$ cat src/rtl/csp_route_arb2x2.sv
// 2x2 router switch controller: MSB-routed packets, per-output round-robin
// arbitration, left-shift routing update and one registered stage per output.
module csp_route_arb2x2 #(
  parameter int WIDTH  = 11,
  parameter int DATA_W = 6,
  parameter int CNT_W  = 8
) (
  input  logic             clk,
  input  logic             reset,
  input  logic [WIDTH-1:0] in0_data,
  input  logic             in0_valid,
  output logic             in0_ready,
  input  logic [WIDTH-1:0] in1_data,
  input  logic             in1_valid,
  output logic             in1_ready,
  output logic [WIDTH-1:0] out0_data,
  output logic             out0_valid,
  input  logic             out0_ready,
  output logic [WIDTH-1:0] out1_data,
  output logic             out1_valid,
  input  logic             out1_ready,
  output logic [CNT_W-1:0] out0_cnt,
  output logic [CNT_W-1:0] out1_cnt
);

  logic [1:0][WIDTH-1:0] in_data;
  logic [1:0][WIDTH-1:0] shifted;
  logic [1:0]            in_valid;
  logic [1:0]            in_ready;
  logic [1:0]            out_ready;
  logic [1:0][1:0]       req;          // req[o][i]: input i wants output o
  logic [1:0]            can_accept;
  logic [1:0]            grant_valid;
  logic [1:0]            grant_sel;

  logic [1:0][WIDTH-1:0] out_data_reg;
  logic [1:0]            out_valid_reg;
  logic [1:0]            last_reg;
  logic [1:0][CNT_W-1:0] cnt_reg;

  assign in_data[0]   = in0_data;
  assign in_data[1]   = in1_data;
  assign in_valid     = {in1_valid, in0_valid};
  assign out_ready    = {out1_ready, out0_ready};

  generate
    for (genvar gi = 0; gi < 2; gi++) begin : g_in
      // Routing bit consumed: remaining routing bits move up, zero fills the gap.
      assign shifted[gi] = {in_data[gi][WIDTH-2:DATA_W], 1'b0, in_data[gi][DATA_W-1:0]};

      // Reset gating keeps ready low while the register stage is being cleared.
      assign in_ready[gi] = reset && in_valid[gi]
                            && grant_valid[in_data[gi][WIDTH-1]]
                            && (grant_sel[in_data[gi][WIDTH-1]] == 1'(gi));
    end

    for (genvar gi = 0; gi < 2; gi++) begin : g_out
      for (genvar gj = 0; gj < 2; gj++) begin : g_req
        assign req[gi][gj] = in_valid[gj] && (in_data[gj][WIDTH-1] == 1'(gi));
      end

      assign can_accept[gi]  = !out_valid_reg[gi] || out_ready[gi];
      assign grant_valid[gi] = can_accept[gi] && (|req[gi]);
      assign grant_sel[gi]   = (&req[gi]) ? ~last_reg[gi] : req[gi][1];
    end
  endgenerate

  always_ff @(posedge clk or negedge reset) begin
    if (!reset) begin
      out_valid_reg <= '0;
      out_data_reg  <= '0;
      last_reg      <= '1;
      cnt_reg       <= '0;
    end else begin
      for (int o = 0; o < 2; o++) begin
        if (grant_valid[o]) begin
          out_data_reg[o]  <= shifted[grant_sel[o]];
          out_valid_reg[o] <= 1'b1;
          last_reg[o]      <= grant_sel[o];
        end else if (out_ready[o]) begin
          out_valid_reg[o] <= 1'b0;
        end
        if (out_valid_reg[o] && out_ready[o]) begin
          cnt_reg[o] <= cnt_reg[o] + CNT_W'(1);
        end
      end
    end
  end

  assign in0_ready  = in_ready[0];
  assign in1_ready  = in_ready[1];
  assign out0_data  = out_data_reg[0];
  assign out1_data  = out_data_reg[1];
  assign out0_valid = out_valid_reg[0];
  assign out1_valid = out_valid_reg[1];
  assign out0_cnt   = cnt_reg[0];
  assign out1_cnt   = cnt_reg[1];

endmodule

$ cat config.mk
export PLATFORM = ihp-sg13g2
export DESIGN_NAME = csp_route_arb2x2
export DESIGN_NICKNAME = d
export VERILOG_FILES = /design/src/rtl/csp_route_arb2x2.sv
export SDC_FILE = /design/constraint.sdc
export NUM_CORES = 1
export LEC_CHECK = 0
export BUFFER_PORTS_ARGS = -buffer_cell sg13g2_buf_2
export CORE_MARGIN = 35
export CORE_UTILIZATION = 52
export CTS_BUF_LIST = sg13g2_buf_8
export CTS_CLUSTER_SIZE = 8
export DETAILED_ROUTE_END_ITERATION = 7
export PLACE_DENSITY = 0.85
export SLEW_MARGIN = 20
export SYNTH_ARGS = -nofsm -noshare
export SYNTH_HDL_FRONTEND = slang
export SYNTH_SLANG_ARGS = --single-unit
$ cat constraint.sdc
create_clock -name clk -period 1.2 [get_ports clk]
set_clock_uncertainty 0.05 [all_clocks]
set_input_delay 0.06 -clock clk [delete_from_list [all_inputs] [get_ports clk]]
set_output_delay 0.06 -clock clk [all_outputs]
set_load 0.1 [all_outputs]
-- Yosys cells after proc, flatten, opt, wreduce, memory -nomap -nowiden
Index checks and enable logic that the tools add are counted.
W data, S select, Z words.
- input bits: 28
- bits in registers: 42
- mux-type cells: 18
- bitwise gates (word level): 5
- add/subtract/negate cells: 2
- reductions and logical operators: 24
- $lt $le $gt $ge: 4
- operator list (kind ; count):
    $mux W11 ; 4
    $add A8 B1 Y8 const B ; 2
    $logic_and A1 B1 Y1 ; 14
    $mux W1 ; 14
    $lt A1 B2 Y1 const B ; 4
    $not A1 Y1 ; 5
    $reduce_and A2 Y1 ; 2
    $reduce_bool A2 Y1 ; 2
    $reduce_or A2 Y1 ; 2
    $logic_not A1 Y1 ; 2
    $logic_or A1 B1 Y1 ; 2

-- Longest topological paths before layout
Gate-level depths: netlist (run 1).
- depth after elaboration: 8
- mapped depth: 6

-- Worst setup path before layout (run 1)
Ideal clock, no wire load.
- path kind: register -> output
- start point: reg out_valid_reg[0]
- end point: out in1_ready
- slack: -627 ps
- stages on the path, launching flop included: 4
- buffers on the path: 0
- arrival time: 1717 ps
- data required time: 1090 ps
- path through: dfrbpq_1 > a22oi_1 > nand2b_1 > a221oi_1
- longest elaborated chain between the ends: 7
- ends and longest elaborated chain (element ; RTL line ; text):
    start, declared ; 37 ; logic [1:0] out_valid_reg;
    start signal, assigned ; 70 ; out_valid_reg <= '0;
    start signal, assigned by index ; 78 ; out_valid_reg[o] <= 1'b1;
    start signal, assigned by index ; 81 ; out_valid_reg[o] <= 1'b0;
    $logic_not A1 Y1 ; 62 ; assign can_accept[gi] = !out_valid_reg[gi] || out_ready[gi];
    $logic_or A1 B1 Y1 ; 62 ;
    $logic_and A1 B1 Y1 ; 63 ; assign grant_valid[gi] = can_accept[gi] && (|req[gi]);
    $mux W1 (implied by the code) (2 in a row) ; 53 ; && grant_valid[in_data[gi][WIDTH-1]]
    $logic_and A1 B1 Y1 ; 53 ;
    $logic_and A1 B1 Y1 ; 54 ; && (grant_sel[in_data[gi][WIDTH-1]] == 1'(gi));
    end, declared ; 15 ; output logic in1_ready,
Every way passes these cells. The select of a mux whose other input is x is not followed.

-- Worst setup path after layout (run 1)
- start point: reg last_reg[1]
- end point: out in1_ready
- longest elaborated chain between the ends: 5
- ends and longest elaborated chain (element ; RTL line ; text):
    start, declared ; 38 ; logic [1:0] last_reg;
    start signal, assigned by index ; 79 ; last_reg[o] <= grant_sel[o];
    $not A1 Y1 ; 64 ; assign grant_sel[gi] = (&req[gi]) ? ~last_reg[gi] : req[gi][1];
    $mux W1 ; 64 ;
    $mux W1 (implied by the code) (2 in a row) ; 54 ;
    $logic_and A1 B1 Y1 ; 54 ;
Every way passes these cells. The select of a mux whose other input is x is not followed.

==> summary.txt, run 1 <==
Power
  • Leakage: 140 nW
  • Final Power: 0.00534 W
  • PwrDens: 1220 mW/mm2
  • Peak supply drop: 0.0184 V

Critical path
  • RR Endpoint: out1_data[1]
  • CP delay by family, top: compound AO/OA/AOI/OAI gates
  • Worst-path fanout max: 3
  • CP Launch Type: flip-flop
  • Slowest cell on crit path: a221oi_1
  • Crit path DAT: 1.03 ns
  • Flop2flop setup slack: 0.19 ns
  • Data required time at the worst endpoint: 1.09 ns
  • Worst-path cell chain: nand3b_1, nand3_1, a221oi_1, buf_16
  • Reg2Reg Depth: 5
  • Worst r2r src: last_reg[1]
  • Worst path bufs/invs: 1
  • Max incr delay on CP: 0.30 ns
  • Critical path class: flip-flop to output pin
  • Crit path capture type: output pin

CTS
  • Root Buffer: buf_8
  • Clk sink count: 40
  • Max clock buf depth: 2
  • CTS H-tree lvls: 3
  • Clock transition at path regs: 0.03 ns
  • Skew-Pair Late Insertion Delay: 0.17 ns
  • CTS Buf Count: 9
  • CTS tree: built

Floorplanning
  • Die W: 151 um
  • Core Rows: 20
  • Die Ht: 151 um
  • I/O Pins: 70
  • # Taps: 0
  • Initial core utilization: 55.8%
  • Core area: 0.00610 mm2
  • Die area: 0.0228 mm2

GRT
  • Largest net degree at the start of global routing: 9
  • All-Layer GR Usage: 4.79%
  • First-pass GRT wire length: 11.3 mm
  • Vias in the first global route: 1510
  • Initial antenna violation count: 0
  • GR Overflow Total: 0

Detailed routing
  • Vias: 1360
  • Drt wl/cell: 34.2 um
  • Pre-Repair DR Iteration Count: 4
  • Final wirelength: 8.00 mm
  • Iter 0 DRT Violations: 95
  • Metal4 wire length: 44 um
  • Via/cell ratio: 5.81
  • Routed wire length on Metal3: 3.55 mm
  • Routed Metal2 length: 4.40 mm
  • # DRC: 0
  • ANT nets after route: 0

Placement
  • I/O Buffers: 67
  • Placer Congestion: 0.545
  • HPWL after DPL: 6.64 mm
  • Post-DP Area: 0.00414 mm2
  • Cell count after placement: 220

Status
  • Outcome: finished, final reports clean

Synthesis
  • Synth Flop Type: dfrbpq_1
  • Cell accounting for the most synthesized area: dfrbpq_1
  • Top post-synthesis cells by area: dfrbpq_1, mux2_1, xnor2_1
  • Yosys warning total: 1
  • Post-synthesis sequential area ratio: 57.6%
  • Synth top area share: 57.6%
  • XOR/XNOR Fraction of Synth Area: 6.83%
  • Most frequent cell after synthesis: dfrbpq_1
  • Mux cell area share after synthesis: 22.6%
  • Mapped Avg Cell Area: 23.5 um2
  • Unique masters post-synth: 23
  • Compound-Gate Fraction of Synth Area: 2.18%
  • Largest family of logic cells by synthesized area: multiplexers
  • Yosys reg bits: 40
  • Post-synthesis simple-gate area fraction: 7.95%
  • Mapped cell area: 0.00340 mm2
  • Mapped Cells: 145
  • Post-synth top cells: dfrbpq_1, mux2_1, xnor2_1

Layout
  • Ant diodes: 0
  • Final Cell Area: 0.00439 mm2
  • Fraction of layout cells with a size suffix above 1: 40.2%
  • Finished Layout Cells: 234
  • Util after Layout: 72.1%
  • P&R area growth vs syn: 29.1%
  • Final nets: 259

Timing
  • Hold Fails Final Rpt: 0
  • Max-fanout violation count: 0
  • Setup Viol. Count Final: 0
  • Tmin final: 1.14 ns
  • Slew Limit Fails: 0
  • Fin crit share: 95.3%
  • Unrepaired setup endpoints after global routing: true
  • Worst slew pin tran: 0.288 ns
  • Relative slew slack: 88.5%
  • FMAX: 874 MHz

Min path
  • Hold Path Cell Cnt: 2
  • WHS Endpoint: out_valid_reg[1]
  • HP Class: input pin to flip-flop
  • HP Start: out1_ready

Job
  • Max-cap violations: 0
## what timing repair did
action                                  CTS  global route
endpoints found under the hold margin     0             0
endpoints found under the setup margin    1             2
resized for setup                         1             3
hold buffers                              0             0
setup buffers                             0             0
pin swaps                                 0             2
## worst max-delay path by stage
stage,start,end,slack (ns),depth (start not counted)
6_report,last_reg[1],in1_ready,0.06,4
3_3_place_gp,last_reg[1],out1_data[8],0.15,5
3_5_place_dp,in0_data[10],last_reg[0],0.08,6
4_1_cts,last_reg[1],in1_ready,0.03,4
2_1_floorplan,out_valid_reg[0],in1_ready,-0.46,3
5_1_grt,last_reg[1],in1_ready,-0.004,4
## layout by cell type (no fill, tap or decap), drive strengths merged
master	count
xnor2	12
a22oi	3
nand4	2
buf	90
xor2	4
nor2b	2
a21oi	1
nand2	9
tielo	2
a221oi	1
dfrbpq	40
nand2b	3
mux2	42
o21ai	2
and4	2
inv	8
and2	4
nand3	6
nand3b	1
## cell type report
type	instances	area (um2)
Clock buffer	9	212
Clock inverter	5	27.2
Fill cell	271	1700
Inverter	3	16.3
Multi-Input combinational cell	94	1360
Sequential cell	40	1970
Tie cell	2	14.5
Timing Repair Buffer	81	795
## worst reg2reg max path, stage delays in order, from the launching register on
cell and delay [ns]:
dfrbpq_2 0.18, nand3b_1 0.11, nand3_1 0.09, buf_1 0.15, mux2_1 0.19, mux2_1 0.12
## metrics by stage
| step | setup slack, ns | hold WS (ns) | TNS (ns) |
|---|---|---|---|
| floorplan | -0.456 | 0.0919 | -0.456 |
| global placement | 0.147 | 0.189 | 0 |
| detailed placement | 0.0848 | 0.190 | 0 |
| CTS | 0.0283 | 0.00827 | 0 |
| global route | -0.00354 | 0.0250 | -0.00354 |
| finish | 0.0558 | 0.0210 | 0 |
## layer usage
layer	share of wire, %	global-route usage [%]
Metal2	55	12.0
Metal3	44	7.63
Metal4	0.55	0
Metal5	0	0
## where the power goes
part           total, W  switching (W)  internal [W]
clock network  0.000913       0.000350      0.000563
registers       0.00247       0.000181       0.00229
logic           0.00196        0.00150      0.000459
total           0.00534        0.00203       0.00331
## cell families (layout without fill, tap and decap cells)
logic type                Yosys count  in the layout
muxes                              42             42
DFF                                40             40
and+or+nand+nor                    29             29
xor gates and xnor gates           16             16
buffers and inverters              10             98
AOI/OAI and AO/OA                   7              7
other                               1              2
No activity file was read; power rests on OpenSTA's default activity.
==> run 2: changes to the inputs <==
Settings changed: ABC_AREA from default to 1, CTS_BUF_LIST sg13g2_buf_8 to default, PLACE_DENSITY 0.85 to 0.84.
==> summary.txt, run 2 <==
Status
  • Outcome: finished, final reports clean

Critical path
  • Data required time at the worst endpoint: 1.09 ns
  • CP Launch Type: flip-flop
  • Critical path class: flip-flop to output pin
  • Worst-path fanout max: 6
  • Crit path DAT: 0.97 ns
  • Crit path capture type: output pin

Detailed routing
  • Final wirelength: 8.85 mm
  • Via/cell ratio: 5.13
  • Vias: 1791
  • ANT nets after route: 0
  • Drt wl/cell: 25.4 um
  • Iter 0 DRT Violations: 115
  • Pre-Repair DR Iteration Count: 4
  • # DRC: 0

Power
  • P_int: 0.00299 W
  • Share of power burned in registers: 48.8%
  • Leakage: 149 nW
  • Clock power frac: 12.8%
  • Switch Pwr: 0.00198 W
  • Peak supply drop: 0.00463 V
  • Switching fraction of total power: 39.8%
  • PwrDens: 1050 mW/mm2
  • Logic pwr share: 38.5%

Layout
  • Final nets: 373
  • Fraction of layout cells with a size suffix above 1: 26.4%
  • Most common cell after layout, fill and taps aside: nand2_1
  • Commonest cells after routing, fill and taps aside: nand2_1, buf_2, dfrbpq_1
  • P&R area growth vs syn: 30.0%
  • Ant diodes: 0

GRT
  • Vias in the first global route: 1873
  • All-Layer GR Usage: 5.06%
  • Initial antenna violation count: 0
  • GR Overflow Total: 0
  • Largest net degree at the start of global routing: 9
  • First-pass GRT wire length: 13.2 mm

Timing
  • Slew Limit Fails: 0
  • FMAX: 924 MHz
  • Setup_tns: 0 ns
  • Setup Viol. Count Final: 0
  • Unrepaired setup endpoints after global routing: false
  • Tmin final: 1.08 ns
  • Hold Fails Final Rpt: 0
  • Fin crit share: 90.2%
  • Max-fanout violation count: 0
  • Worst slew pin tran: 0.234 ns
  • Relative slew slack: 90.7%
  • WHS: 0.0112 ns

Synthesis
  • Synth top area share: 53.9%
  • Unique masters post-synth: 26
  • Post-synthesis sequential area ratio: 53.9%
  • Synth Flop Type: dfrbpq_1
  • Mapped Cells: 242
  • Mapped Avg Cell Area: 15.0 um2
  • Top post-synthesis cells by area: dfrbpq_1, nand2_1, nor2_1
  • Yosys reg bits: 40
  • Yosys warning total: 1
  • Mapped cell area: 0.00363 mm2
  • Cell accounting for the most synthesized area: dfrbpq_1
  • Most frequent cell after synthesis: nand2_1
  • Post-synth top cells: nand2_1, dfrbpq_1, inv_1

Floorplanning
  • I/O Pins: 70
  • Core Rows: 21
  • Core area: 0.00663 mm2
  • Die area: 0.0236 mm2
  • Die W: 154 um
  • # Taps: 0
  • Die Ht: 154 um
  • Initial core utilization: 54.8%

Placement
  • I/O Buffers: 67
  • Placer Congestion: 0.540
  • HPWL after DPL: 7.15 mm

CTS
  • Root Buffer: buf_4
  • Clk sink count: 40
  • Clock transition at path regs: 0.04 ns
  • CTS H-tree lvls: 3
  • CTS Buf Count: 9
  • CTS tree: built
  • Max clock buf depth: 2
  • Skew-Pair Late Insertion Delay: 0.23 ns

Job
  • Max-cap violations: 0

Min path
  • HP Class: input pin to flip-flop
[run 2: per-layer routing]
| metal | vias to the layer above | routed length (um) | track usage (%) |
|---|---|---|---|
| Metal1 | 992 | - | - |
| Metal2 | 749 | 4340 | 11.5 |
| Metal3 | 50 | 4240 | 8.98 |
| Metal4 | 0 | 278 | 0 |
| Metal5 | - | 0 | 0 |
[run 2: power by group through the flow]
stage / combinational, W / sequential [W] / clock [W]
floorplan: 0.000355 / 0.00354 / 0
CTS: 0.00193 / 0.00243 / 0.000654
global placement: 0.00188 / 0.00244 / 0
detailed placement: 0.00190 / 0.00245 / 0
finish: 0.00191 / 0.00242 / 0.000636
global route: 0.00201 / 0.00246 / 0.000698
[run 2: cell type report]
type / count / area [um2]
clock buffers: 15 / 174
fillers: 323 / 1910
inverters: 27 / 151
multi-input cells: 165 / 1430
flip-flops and latches: 40 / 1970
tie cells: 2 / 14.5
repair buffers: 100 / 987
[run 2: repair_timing]
action / in CTS / in global routing
cloned: 0 / 0
setup buffers: 1 / 0
setup endpoints to repair: 2 / 2
hold buffers: 11 / 1
pin swaps: 1 / 0
resized for setup: 1 / 5
endpoints found under the hold margin: 11 / 1
[run 2: per-stage QoR]
step	util, %	power (W)	setup slack (ns)	std cells	area (um2)
2_1_floorplan	-	0.00390	0.000751	243	3660
3_3_place_gp	65.0	0.00431	0.161	321	4310
3_5_place_dp	65.0	0.00435	0.123	321	4310
4_1_cts	70.5	0.00501	0.00845	348	4670
5_1_grt	71.2	0.00516	0.0221	349	4720
6_report	71.2	0.00497	0.118	349	4720
[run 2: path summary, 6_finish.rpt]
kind / to / slack (ns) / cells past startpoint / startpoint
max reg2reg: out1_data[4] / 0.17 / 6 / out_valid_reg[1]
min: out_valid_reg[1] / 0.01 / 3 / out1_ready
min reg2reg: out1_cnt[7] / 0.23 / 1 / out1_cnt[7]
max in group asynchronous: out0_data[9] / 0.62 / 3 / reset
max: in0_ready / 0.12 / 6 / last_reg[0]
min in group asynchronous: out1_cnt[7] / 0.04 / 1 / reset
[run 2: cells by family (layout without fill, tap and decap cells)]
kind of cell	after synthesis	after routing	share of synthesized area [%]
and+or+nand+nor	122	122	25.8
DFF	40	40	53.9
AOI/OAI and AO/OA	31	31	8.14
buffers and inverters	36	142	7.14
other	1	2	0.200
xor gates and xnor gates	12	12	4.79
[run 2: critical path, stage by stage, from the launching register on]
cell,delay [ns]
dfrbpq_1,0.17
inv_1,0.05
nand3_1,0.10
nand2_2,0.09
nand2_1,0.09
a21oi_2,0.11
buf_8,0.12
==> run 3: changes to the inputs <==
Settings changed: BUFFER_PORTS_ARGS -buffer_cell sg13g2_buf_2 to -buffer_cell sg13g2_buf_1, CELL_PAD_IN_SITES_DETAIL_PLACEMENT from default to 0, CELL_PAD_IN_SITES_GLOBAL_PLACEMENT from default to 2, CORE_UTILIZATION 52 to 32.
==> summary.txt, run 3 (synthesis results as in run 2) <==
Placement
  • HPWL after DPL: 7.42 mm
  • I/O Buffers: 67
  • Setup WS pre-CTS: 0.136 ns
  • Cell count after placement: 322
  • Placer Congestion: 0.538

Timing
  • Max-fanout violation count: 0
  • Setup_tns: 0 ns
  • Relative slew slack: 82.0%
  • Slew Limit Fails: 0
  • Unrepaired setup endpoints after global routing: false
  • FMAX: 902 MHz
  • Hold Fails Final Rpt: 0
  • Tmin final: 1.11 ns
  • Worst slew pin tran: 0.451 ns
  • PnR worst setup slack: 0.0920 ns
  • Fin crit share: 92.3%
  • WHS: 0.0197 ns
  • Setup Viol. Count Final: 0

Detailed routing
  • # DRC: 0
  • Vias: 1732
  • Pre-Repair DR Iteration Count: 4
  • Iter 0 DRT Violations: 72
  • Via/cell ratio: 4.96
  • Drt wl/cell: 25.3 um
  • Final wirelength: 8.83 mm
  • ANT nets after route: 0

CTS
  • CTS tree: built
  • Clk sink count: 40
  • Clock transition at path regs: 0.04 ns
  • Root Buffer: buf_4
  • Max clock buf depth: 2
  • Skew-Pair Late Insertion Delay: 0.23 ns
  • CTS Buf Count: 9
  • CTS H-tree lvls: 3

Layout
  • Commonest cells after routing, fill and taps aside: buf_1, nand2_1, dfrbpq_1
  • Fillers: 699
  • P&R area growth vs syn: 26.9%
  • Finished Layout Cells: 349
  • Final nets: 372
  • Fraction of layout cells with a size suffix above 1: 9.46%
  • Register area: 0.00197 mm2
  • Area of the multi-input gates: 0.00143 mm2
  • Ant diodes: 0
  • Most common cell after layout, fill and taps aside: buf_1

Critical path
  • Slowest cell on crit path: dfrbpq_1
  • Worst-path cell chain: inv_1, nand3_1, nand2b_1, buf_1, nand2_2, a21oi_2, buf_8
  • CP delay by family, top: buffers and inverters
  • Crit path capture type: output pin
  • CP Launch Type: flip-flop
  • Max incr delay on CP: 0.17 ns
  • Critical path class: flip-flop to output pin
  • Worst path bufs/invs: 3
  • Worst-path fanout max: 3
  • Crit path DAT: 1.00 ns
  • Data required time at the worst endpoint: 1.09 ns

Floorplanning
  • # Taps: 0
  • I/O Pins: 70
  • Core area: 0.0108 mm2
  • Die W: 177 um
  • Die Ht: 177 um
  • Initial core utilization: 33.6%
  • Core Rows: 27
  • Die area: 0.0312 mm2

GRT
  • Vias in the first global route: 1931
  • Initial antenna violation count: 0
  • Largest net degree at the start of global routing: 9
  • All-Layer GR Usage: 3.88%
  • GR Overflow Total: 0
  • First-pass GRT wire length: 13.2 mm

Status
  • Outcome: finished, final reports clean

Power
  • Switch Pwr: 0.00197 W
  • PwrDens: 1060 mW/mm2
  • Final Power: 0.00489 W
  • Switching fraction of total power: 40.3%
  • P_int: 0.00292 W
  • Clock power frac: 13.3%
  • Logic pwr share: 37.2%
  • Share of power burned in registers: 49.5%
  • Peak supply drop: 0.00843 V
  • Leakage: 406 nW

Min path
  • HP Class: input pin to flip-flop

Job
  • Max-cap violations: 0
## run 3: changes by cell type in the layout (fill, tap and decap cells not counted), sizes merged
cell and change:
dlygate4sd3 -2, buf +2
## run 3: timing repair
item                                    4_1_cts  5_1_grt
gates resized for setup                       1        4
cloned                                        0        0
hold endpoints to repair                     10        0
hold buffers                                 10        0
endpoints found under the setup margin        1        1
pin swaps                                     0        1
setup buffers                                 1        0
## run 3: stage by stage
step           instance area (um2)  utilization, %
2_1_floorplan                 3660               -
6_report                      4610            42.6
3_5_place_dp                  4230            39.1
3_3_place_gp                  4230            39.1
5_1_grt                       4610            42.6
4_1_cts                       4590            42.4
## run 3: cell type report
| class | instances | area share (%) |
|---|---|---|
| inverter | 27 | 3.27 |
| multi-input combinational | 165 | 30.9 |
| sequential | 40 | 42.7 |
| tie | 2 | 0.315 |
| clock buffer | 16 | 3.94 |
| timing repair buffer | 99 | 18.9 |
## run 3: power by group through the flow
stage | clock [W] | combinational (W) | sequential (W)
floorplan | 0 | 0.000355 | 0.00354
global placement | 0 | 0.00182 | 0.00244
detailed placement | 0 | 0.00183 | 0.00244
CTS | 0.000677 | 0.00185 | 0.00243
global route | 0.000730 | 0.00193 | 0.00246
finish | 0.000651 | 0.00182 | 0.00242
## run 3: worst paths after layout
check	from	endpoint	slack [ns]	depth (start not counted)
worst max register to register	last_reg[1]	out1_data[9]	0.15	9
worst max-delay path	last_reg[1]	in0_ready	0.09	7
worst min-delay path	out1_ready	out_valid_reg[1]	0.02	3
max in group asynchronous	reset	out0_data[8]	0.64	3
worst min register to register	out1_cnt[7]	out1_cnt[7]	0.23	1
min in group asynchronous	reset	out1_cnt[6]	0.09	1
## run 3: worst register-to-register path, stage delays in order, from the launching register on
cell and delay (ns):
dfrbpq_1 0.17, inv_1 0.05, nand3_1 0.07, nand2b_1 0.07, buf_1 0.11, buf_1 0.17
nand2_1 0.08, nand2_1 0.04, a21oi_1 0.05, nor2_1 0.06
## run 3: layer usage
layer   wire (um)  part of all wire, %  global-route usage, %  vias to the layer above
Metal1          -                    -                      -                      989
Metal2       4340                   49                   8.37                      738
Metal3       4480                   51                   7.23                        5
Metal4         13                 0.15                      0                        0
Metal5          0                    0                      0                        -
